## src/rtl/uart_tx_fifo.sv

```systemverilog
// uart_tx_fifo: byte queue between the MMIO UART TX register and the uart_tx
// serializer. Stores are absorbed into a DEPTH-entry circular buffer and
// drained one byte per frame through a start/busy handshake with uart_tx.
// A launch whose busy flag never rises is abandoned after BUSY_TIMEOUT cycles
// so the drain can never hang.
// Optional build macro UART_FIFO_STATS_EN adds tx_count / drop_count counters.
module uart_tx_fifo #(
    parameter  int DEPTH        = 16,
    parameter  int BUSY_TIMEOUT = 4,
    localparam int CNT_W        = $clog2(DEPTH) + 1
) (
    input  logic             clk,
    input  logic             rst,
    input  logic             wr_en,
    input  logic [7:0]       wr_data,
    output logic             full,
    output logic             empty,
    output logic [CNT_W-1:0] count,
    output logic             overflow,
    input  logic             clr_overflow,
    output logic             tx_start,
    output logic [7:0]       tx_data,
    input  logic             tx_busy
`ifdef UART_FIFO_STATS_EN
    ,
    output logic [31:0]      tx_count,
    output logic [15:0]      drop_count
`endif
);

    localparam int PTR_W = $clog2(DEPTH);
    localparam int TMR_W = (BUSY_TIMEOUT > 1) ? $clog2(BUSY_TIMEOUT) : 1;
    localparam logic [TMR_W-1:0] TMR_LAST = TMR_W'(BUSY_TIMEOUT - 1);

    typedef enum logic [1:0] {
        IDLE,
        LAUNCH,
        WAIT_BUSY,
        WAIT_DONE
    } state_t;

    logic [7:0]       r_mem [DEPTH];
    logic [PTR_W-1:0] r_wr_ptr;
    logic [PTR_W-1:0] r_rd_ptr;
    logic [CNT_W-1:0] r_count;
    logic             r_full;
    logic             r_empty;
    logic             r_overflow;
    logic [7:0]       r_tx_data;
    logic [TMR_W-1:0] r_timer;
    state_t           r_state;

    state_t           w_next_state;
    logic             w_push;
    logic             w_pop;
    logic             w_reject;
    logic             w_load;
    logic             w_timer_clr;
    logic             w_timer_inc;
    logic [CNT_W-1:0] w_count_next;

    // Push/pop qualification uses the registered (pre-edge) full flag, so a
    // push while full is rejected even when a pop happens in the same cycle.
    assign w_push   = wr_en && !r_full;
    assign w_reject = wr_en &&  r_full;
    assign w_pop    = (r_state == LAUNCH);

    // Next occupancy; a simultaneous push and pop leaves the count unchanged.
    always_comb begin
        w_count_next = r_count;
        case ({w_push, w_pop})
            2'b10:   w_count_next = r_count + CNT_W'(1);
            2'b01:   w_count_next = r_count - CNT_W'(1);
            default: w_count_next = r_count;
        endcase
    end

    // Drain FSM next-state and launch decode.
    always_comb begin
        // NOTE: every output of this block gets a default first so no path leaves it unassigned (which would infer a latch).
        w_next_state = r_state;
        tx_start     = 1'b0;
        w_load       = 1'b0;
        w_timer_clr  = 1'b0;
        w_timer_inc  = 1'b0;
        case (r_state)
            IDLE: begin
                if (!r_empty && !tx_busy) begin
                    w_load       = 1'b1;
                    w_next_state = LAUNCH;
                end
            end
            LAUNCH: begin
                tx_start     = 1'b1;
                w_timer_clr  = 1'b1;
                w_next_state = WAIT_BUSY;
            end
            WAIT_BUSY: begin
                if (tx_busy) begin
                    w_next_state = WAIT_DONE;
                end else if (r_timer == TMR_LAST) begin
                    // uart_tx never acknowledged: treat the byte as sent.
                    w_next_state = IDLE;
                end else begin
                    w_timer_inc = 1'b1;
                end
            end
            WAIT_DONE: begin
                if (!tx_busy) begin
                    w_next_state = IDLE;
                end
            end
            default: w_next_state = IDLE;
        endcase
    end

    // Storage array write port.
    always_ff @(posedge clk) begin
        // NOTE: the data array is deliberately not reset; pointers and count define validity, and leaving it out keeps it mappable to RAM.
        if (w_push) begin
            r_mem[r_wr_ptr] <= wr_data;
        end
    end

    // Pointers, occupancy flags, overflow flag, FSM state, timer and tx_data.
    always_ff @(posedge clk) begin
        // NOTE: sequential state uses non-blocking assignments so every register samples pre-edge values.
        if (rst) begin
            r_wr_ptr   <= '0;
            r_rd_ptr   <= '0;
            r_count    <= '0;
            r_full     <= 1'b0;
            r_empty    <= 1'b1;
            r_overflow <= 1'b0;
            r_tx_data  <= 8'h00;
            r_timer    <= '0;
            r_state    <= IDLE;
        end else begin
            r_state <= w_next_state;
            r_count <= w_count_next;
            r_full  <= (w_count_next == CNT_W'(DEPTH));
            r_empty <= (w_count_next == '0);

            if (w_push) begin
                r_wr_ptr <= r_wr_ptr + PTR_W'(1);
            end
            if (w_pop) begin
                r_rd_ptr <= r_rd_ptr + PTR_W'(1);
            end

            // Set wins over a simultaneous clear.
            if (w_reject) begin
                r_overflow <= 1'b1;
            end else if (clr_overflow) begin
                r_overflow <= 1'b0;
            end

            if (w_load) begin
                r_tx_data <= r_mem[r_rd_ptr];
            end

            if (w_timer_clr) begin
                r_timer <= '0;
            end else if (w_timer_inc) begin
                r_timer <= r_timer + TMR_W'(1);
            end
        end
    end

    assign full     = r_full;
    assign empty    = r_empty;
    assign count    = r_count;
    assign overflow = r_overflow;
    assign tx_data  = r_tx_data;

`ifdef UART_FIFO_STATS_EN
    logic [31:0] r_tx_count;
    logic [15:0] r_drop_count;

    // Launch counter wraps; drop counter saturates.
    always_ff @(posedge clk) begin
        if (rst) begin
            r_tx_count   <= '0;
            r_drop_count <= '0;
        end else begin
            if (w_pop) begin
                r_tx_count <= r_tx_count + 32'd1;
            end
            if (w_reject && (r_drop_count != 16'hFFFF)) begin
                r_drop_count <= r_drop_count + 16'd1;
            end
        end
    end

    assign tx_count   = r_tx_count;
    assign drop_count = r_drop_count;
`endif

endmodule

```

## config.mk

```make
export PLATFORM = ihp-sg13g2
export DESIGN_NAME = uart_tx_fifo
export DESIGN_NICKNAME = d
export VERILOG_FILES = /design/src/rtl/uart_tx_fifo.sv
export SDC_FILE = /design/constraint.sdc
export NUM_CORES = 1
export LEC_CHECK = 0
export ABC_AREA = 1
export BUFFER_PORTS_ARGS = -buffer_cell sg13g2_buf_2
export CAP_MARGIN = 10
export CORE_MARGIN = 20
export CORE_UTILIZATION = 52
export DETAILED_ROUTE_END_ITERATION = 8
export PLACE_DENSITY = 0.81
export SYNTH_ARGS = -nofsm -noshare
export SYNTH_HDL_FRONTEND = slang
export SYNTH_SLANG_ARGS = --single-unit
```

## constraint.sdc

```tcl
create_clock -name clk -period 1.3 [get_ports clk]
set_input_delay 0.065 -clock clk [delete_from_list [all_inputs] [get_ports clk]]
set_output_delay 0.065 -clock clk [all_outputs]
set_load 0.02 [all_outputs]
```

==> results by group, run 1 <==
Power and ir drop
  – Pwr/cell area: 904 nW/um2
  – Total chip power: 0.0152 W
  – Max VDD drop: 43700 uV
  – Pleak: 595 nW

Synth
  – Number of synthesized register bits: 156
  – Yosys top cell area share: 0.578
  – Synth cell types: 26
  – Post-Syn Instances: 807
  – Sequential share of the synthesized area: 0.578
  – Yosys top cell by area: dfrbpq_1
  – Top cells by area, synth: dfrbpq_1, o21ai_1, nand2_1
  – Most used flip-flop cell after synthesis: dfrbpq_1
  – Count leader, synth: nand2_1
  – Top cells by instance count after synthesis: nand2_1, dfrbpq_1, o21ai_1
  – Synthesized area per cell: 16.4 um2
  – Synth Cell Area: 13200 um2
  – Yosys warns: 1

Worst hold path
  – HP Class: input pin to flop
  – Hold depth: 3

Timing
  – Setup ws final: 12.1 ps
  – Slew Limit Fails: 0
  – Hold_ws: 28.8 ps
  – Worst Tran Pin Value: 279 ps
  – Max Clk Rate: 0.776 GHz
  – Max-slew headroom: 0.889
  – Final setup violation count: 0
  – Worst Skew: 5.12 ps
  – Final period utilization: 0.991
  – Max-fanout violation count: 1
  – Tmin final: 1290 ps
  – Final number of hold-violating endpoints: 0
  – RSZ-0062 raised after global routing: yes

Place
  – GPL Wtd Cong: 0.488
  – Setup WS pre-CTS: -37.8 ps
  – Hpwl dp: 20300 um
  – Cell Area, Placed: 15000 um2
  – IO Port Bufs: 29

Global routing
  – GR Overflow Total: 0
  – First-pass GRT wire length: 41600 um
  – Vias in the first global route: 6289
  – Largest net degree at the start of global routing: 17
  – Antenna violations before repair: 0
  – Tot GR Track Use: 0.0927

Worst setup path
  – CP cell instances: inv_4 > nor2_2 > nand2_2 > inv_2 > nand2_2 > nand2_1 > xnor2_1 > a21oi_1 > nor2_1 > nand3_1 > nand2_1
  – WP depth: 11
  – Worst Path Required: 1550 ps
  – Setup CP Type: flop to flop
  – Crit path largest cell delay: 190 ps
  – Worst reg2reg path depth: 11
  – CP Max Fanout: 6
  – Arr. time, crit path: 1540 ps
  – Slowest cell on the critical path: dfrbpq_2
  – Worst path top cell family by delay: simple AND/OR/NAND/NOR gates
  – CP Launch Type: flop
  – Worst Path Buf+Inv: 2
  – CP Capture Type: flop

Clock network
  – Clock transition at path regs: 20 ps
  – Worst-Skew Late Latency: 370 ps
  – CTS tree: built
  – Clock root buffer: buf_8
  – TritonCTS Sinks: 156
  – CTS H-tree depth: 5
  – Max Buffers Root-to-Sink: 3
  – CTS Buf Count: 49

Die
  – Die area: 39800 um2
  – Top Ports: 30
  – Die height: 199 um
  – FP Rows: 41
  – Chip width: 199 um
  – Well tap count: 0
  – Core Area: 24600 um2
  – Starting Density: 0.537

Layout
  – Final nets: 1118
  – Layout cell share with drive strength beyond 1: 0.136
  – ANT cells: 0
  – Finished Core Util: 0.682
  – Final Instance Area: 16800 um2
  – P&R area growth vs syn: 27.0%

Run
  – Max Cap Viol: 0

Drt
  – Drt via density: 5.85
  – Antenna Nets Post-Route: 0
  – Pre-antenna DRT Iters: 5
  – Via count: 6474
  – Initial DRC Count: 423
  – Total wire length: 27500 um
  – WL/cell: 24.9 um
  – DRC: 0

Run status
  – Failing checks: fanout limit
  – Status: finished, violations left
-- final timing paths --
kind,startpoint,endpoint,slack (ps)
worst max-delay path,r_state[0],empty,10
worst min-delay path,wr_data[0],r_mem[8][0],30
worst max register to register,r_state[0],empty,10
worst min register to register,r_mem[5][0],r_mem[5][0],280
-- power by group --
group	total (W)	internal, W	switching (W)
Clock	0.00529	0.00365	0.00163
Combinational	0.00225	0.000884	0.00137
Sequential	0.00764	0.00736	0.000275
Total	0.0152	0.0119	0.00327
-- cells by family (layout without fill, tap and decap cells) --
family | Yosys count | after routing | synth area share
xor+xnor | 5 | 5 | 0.00549
other cells | 1 | 156 | 0.000549
flops | 156 | 156 | 0.578
buf+inv | 85 | 230 | 0.0458
simple gates | 337 | 337 | 0.210
compound gates | 223 | 223 | 0.160
-- metrics by stage --
step                setup TNS [ps]  std cells
finish                           0       1107
global placement             -35.5       1041
CTS                              0       1104
detailed placement            -113       1041
floorplan                        0        962
global route                  -798       1107
-- registers in the layout (all words and copies together), names as in the netlist --
register and cells:
count 5, empty 1, full 1, overflow 1, r_mem 128, r_rd_ptr 4
r_state 2, r_timer 2, r_wr_ptr 4, tx_data 8
-- cell usage in the layout (no fill, tap or decap), types with 17 or more instances in the layout --
master / Yosys / final
dfrbpq_1: 156 / 154
a21oi_1: 45 / 45
inv_1: 33 / 37
nor2_1: 37 / 36
buf_8: 0 / 36
nand2b_1: 44 / 44
tiehi: 1 / 156
buf_1: 34 / 67
buf_2: 13 / 57
o21ai_1: 152 / 152
nand2_2: 15 / 17
nand2_1: 157 / 155
nand3_1: 48 / 48
-- worst register-to-register path: stages (launching register included) --
cell      delay, ps
dfrbpq_2        190
inv_4            30
nor2_2          100
nand2_2         150
inv_2            60
nand2_2          70
nand2_1          70
xnor2_1         100
a21oi_1         100
nor2_1          110
nand3_1         120
nand2_1          50
-- layer usage --
metal	wire [um]	global-route usage	vias up
Metal2	13800	0.230	2956
Metal1	-	-	3280
Metal3	12200	0.147	238
Metal5	0	0	-
Metal4	1500	0.00248	0
-- area by class of cell --
cell class,instances,area (um2)
clock buffers,49,1500
clock inverters,4,21.8
fillers,1192,7830
inverters,35,198
multi-input cells,565,4990
flip-flops and latches,156,7650
tie cells,156,1130
repair buffers,142,1310
-- what timing repair did --
action	CTS	global route
pin swaps	2	6
setup buffers	1	3
endpoints found under the setup margin	7	17
resized for setup	3	18
endpoints found under the hold margin	19	0
hold buffers	9	0
(Power assumes the default switching activity.)
==> inputs of run 2 (changes only) <==
--- a/config.mk
+++ b/config.mk
@@ -8,10 +8,11 @@
 export ABC_AREA = 1
 export BUFFER_PORTS_ARGS = -buffer_cell sg13g2_buf_2
 export CAP_MARGIN = 10
-export CORE_MARGIN = 20
-export CORE_UTILIZATION = 52
+export CELL_PAD_IN_SITES_DETAIL_PLACEMENT = 1
+export CELL_PAD_IN_SITES_GLOBAL_PLACEMENT = 1
+export CORE_UTILIZATION = 49
 export DETAILED_ROUTE_END_ITERATION = 8
-export PLACE_DENSITY = 0.81
+export PLACE_DENSITY = 0.91
 export SYNTH_ARGS = -nofsm -noshare
 export SYNTH_HDL_FRONTEND = slang
 export SYNTH_SLANG_ARGS = --single-unit
==> run 2 against run 1 <==
Net effect: the run ends with fanout limit, setup timing unresolved; clock skew rose by 7.9 ps; sequential share of layout area shrank 1.2 points; clock power is 5.1% higher; largest cell class unchanged.
==> results by group, run 2 (same netlist as run 1, synthesis figures left out) <==
Global routing
  – Largest net degree at the start of global routing: 17 (unchanged)
  – Vias in the first global route: 7587 (was 6289)
  – First-pass GRT wire length: 61100 um (was 41600 um)
  – Antenna violations before repair: 0 (unchanged)
  – GR Overflow Total: 0 (unchanged)
  – Tot GR Track Use: 0.140 (was 0.0927)

Drt
  – Via count: 7951 (was 6474)
  – Drt via density: 7.07 (was 5.85)
  – Routed Metal3 length: 17200 um (was 12200 um)
  – Pre-antenna DRT Iters: 5 (unchanged)
  – Metal4 Routed Length: 6090 um (was 1500 um)
  – Metal2 Wirelength: 22600 um (was 13800 um)
  – Initial DRC Count: 944 (was 423)
  – Total wire length: 46100 um (was 27500 um)
  – DRC: 0 (unchanged)
  – WL/cell: 40.9 um (was 24.9 um)
  – Antenna Nets Post-Route: 0 (unchanged)

Die
  – Top Ports: 30 (unchanged)
  – FP Rows: 43 (was 41)
  – Die height: 199 um (about the same)
  – Die area: 39700 um2 (was 39800 um2)
  – Core Area: 26600 um2 (was 24600 um2)
  – Well tap count: 0 (unchanged)
  – Starting Density: 0.497 (was 0.537)
  – Chip width: 199 um (about the same)

Layout
  – ANT cells: 0 (unchanged)
  – Multi-input logic area: 5030 um2 (was 4990 um2)
  – Most flop-heavy register: r_mem (unchanged)
  – P&R area growth vs syn: 30.5% (was 27.0%)
  – Commonest non-fill, non-tap cell in the layout: tiehi (unchanged)
  – Final nets: 1136 (was 1118)
  – Layout cell share with drive strength beyond 1: 0.167 (was 0.136)
  – Final Instance Area: 17300 um2 (was 16800 um2)
  – Max reg flops: 128 (unchanged)
  – Seq. cell area: 7650 um2 (about the same)
  – Fillers: 1692 (was 1192)
  – Commonest cells after routing, fill and taps aside: tiehi, nand2_1, o21ai_1 (was tiehi, nand2_1, dfrbpq_1)

Timing
  – Worst Skew: 13.0 ps (was 5.12 ps)
  – Max-slew headroom: 0.841 (was 0.889)
  – Max Clk Rate: 0.701 GHz (was 0.776 GHz)
  – Hold_ws: 5.09 ps (was 28.8 ps)
  – Setup ws final: -126 ps (was 12.1 ps)
  – Final setup violation count: 24 (was 0)
  – Final number of hold-violating endpoints: 0 (unchanged)
  – Worst Tran Pin Value: 399 ps (was 279 ps)
  – Final period utilization: 1.10 (was 0.991)
  – RSZ-0062 raised after global routing: yes (unchanged)
  – Max-fanout violation count: 1 (unchanged)
  – Slew Limit Fails: 0 (unchanged)
  – Tmin final: 1430 ps (was 1290 ps)

Worst setup path
  – Setup CP Type: flop to flop (unchanged)
  – CP Capture Type: flop (unchanged)
  – Arr. time, crit path: 1680 ps (was 1540 ps)
  – CP Max Fanout: 5 (was 6)
  – Worst Path Required: 1550 ps (about the same)
  – CP Launch Type: flop (unchanged)

Place
  – IO Port Bufs: 29 (unchanged)
  – Cell Area, Placed: 15100 um2 (was 15000 um2)
  – Hpwl dp: 22800 um (was 20300 um)
  – GPL Wtd Cong: 0.473 (was 0.488)

Clock network
  – CTS H-tree depth: 5 (unchanged)
  – Max Buffers Root-to-Sink: 3 (unchanged)
  – Clock transition at path regs: 30 ps (was 20 ps)
  – CTS tree: built (unchanged)
  – TritonCTS Sinks: 156 (unchanged)
  – Worst-Skew Late Latency: 380 ps (was 370 ps)
  – Clock root buffer: buf_8 (unchanged)
  – CTS Buf Count: 49 (unchanged)

Run status
  – Status: finished, violations left (unchanged)
  – Failing checks: fanout limit, setup timing (was fanout limit)

Power and ir drop
  – Pwr/cell area: 947 nW/um2 (was 904 nW/um2)
  – Pleak: 568 nW (was 595 nW)
  – Max VDD drop: 11100 uV (was 43700 uV)

Worst hold path
  – HP Class: input pin to flop (unchanged)

Run
  – Max Cap Viol: 0 (unchanged)
run 2: final timing paths:
path	start	to	slack [ps]	cells past startpoint
max	r_state[0]	full	-130	11
min	wr_data[0]	r_mem[13][0]	5	3
min reg2reg	r_mem[7][5]	r_mem[7][5]	300	2
max reg2reg	r_state[0]	full	-130	11
run 2: cell type report:
class / count / area share
clock buffers: 49 / 0.0872
clock inverters: 4 / 0.00126
inverters: 35 / 0.0121
multi-input cells: 565 / 0.292
flip-flops and latches: 156 / 0.443
tie cells: 156 / 0.0656
repair buffers: 160 / 0.0989
run 2: critical path, cell delays in order (launching register included):
cell and delay [ps]:
dfrbpq_2 210, inv_4 40, nor2_2 90, nand2_2 130
buf_1 100, nand2_1 50, nor2b_2 170, nand2_2 70
nand2_2 50, xnor2_1 120, nor2_1 130, nor2b_1 140
run 2: power by group:
group	total, W	internal (W)	switching (W)
sequential	0.00774	0.00737	0.000377
combinational	0.00304	0.00113	0.00191
clock	0.00556	0.00366	0.00189
total	0.0163	0.0122	0.00418
run 2: through the flow:
stage                     setup slack [ps]  std cells  total power, W  TNS [ps]   util
after floorplan                        116        962         0.00907         0      -
after global placement                65.6       1041         0.00980         0  0.566
after detailed placement             -13.0       1041         0.00993     -13.0  0.566
after CTS                            -17.4       1107          0.0155     -26.3  0.632
after global routing                  -229       1125          0.0168     -4520  0.649
final                                 -126       1125          0.0163      -904  0.649
run 2: timing repair:
| action | in CTS | in global routing |
|---|---|---|
| hold endpoints to repair | 12 | 0 |
| hold buffers | 7 | 0 |
| setup buffers | 6 | 18 |
| pin swaps | 7 | 22 |
| endpoints found under the setup margin | 25 | 106 |
| resized for setup | 14 | 57 |
run 2: metal layers:
| layer | global-route usage | vias up | part of all wire |
|---|---|---|---|
| Metal1 | - | 3322 | - |
| Metal2 | 0.371 | 3923 | 0.49 |
| Metal3 | 0.189 | 690 | 0.37 |
| Metal4 | 0.0196 | 16 | 0.13 |
| Metal5 | 0 | - | 0.0036 |
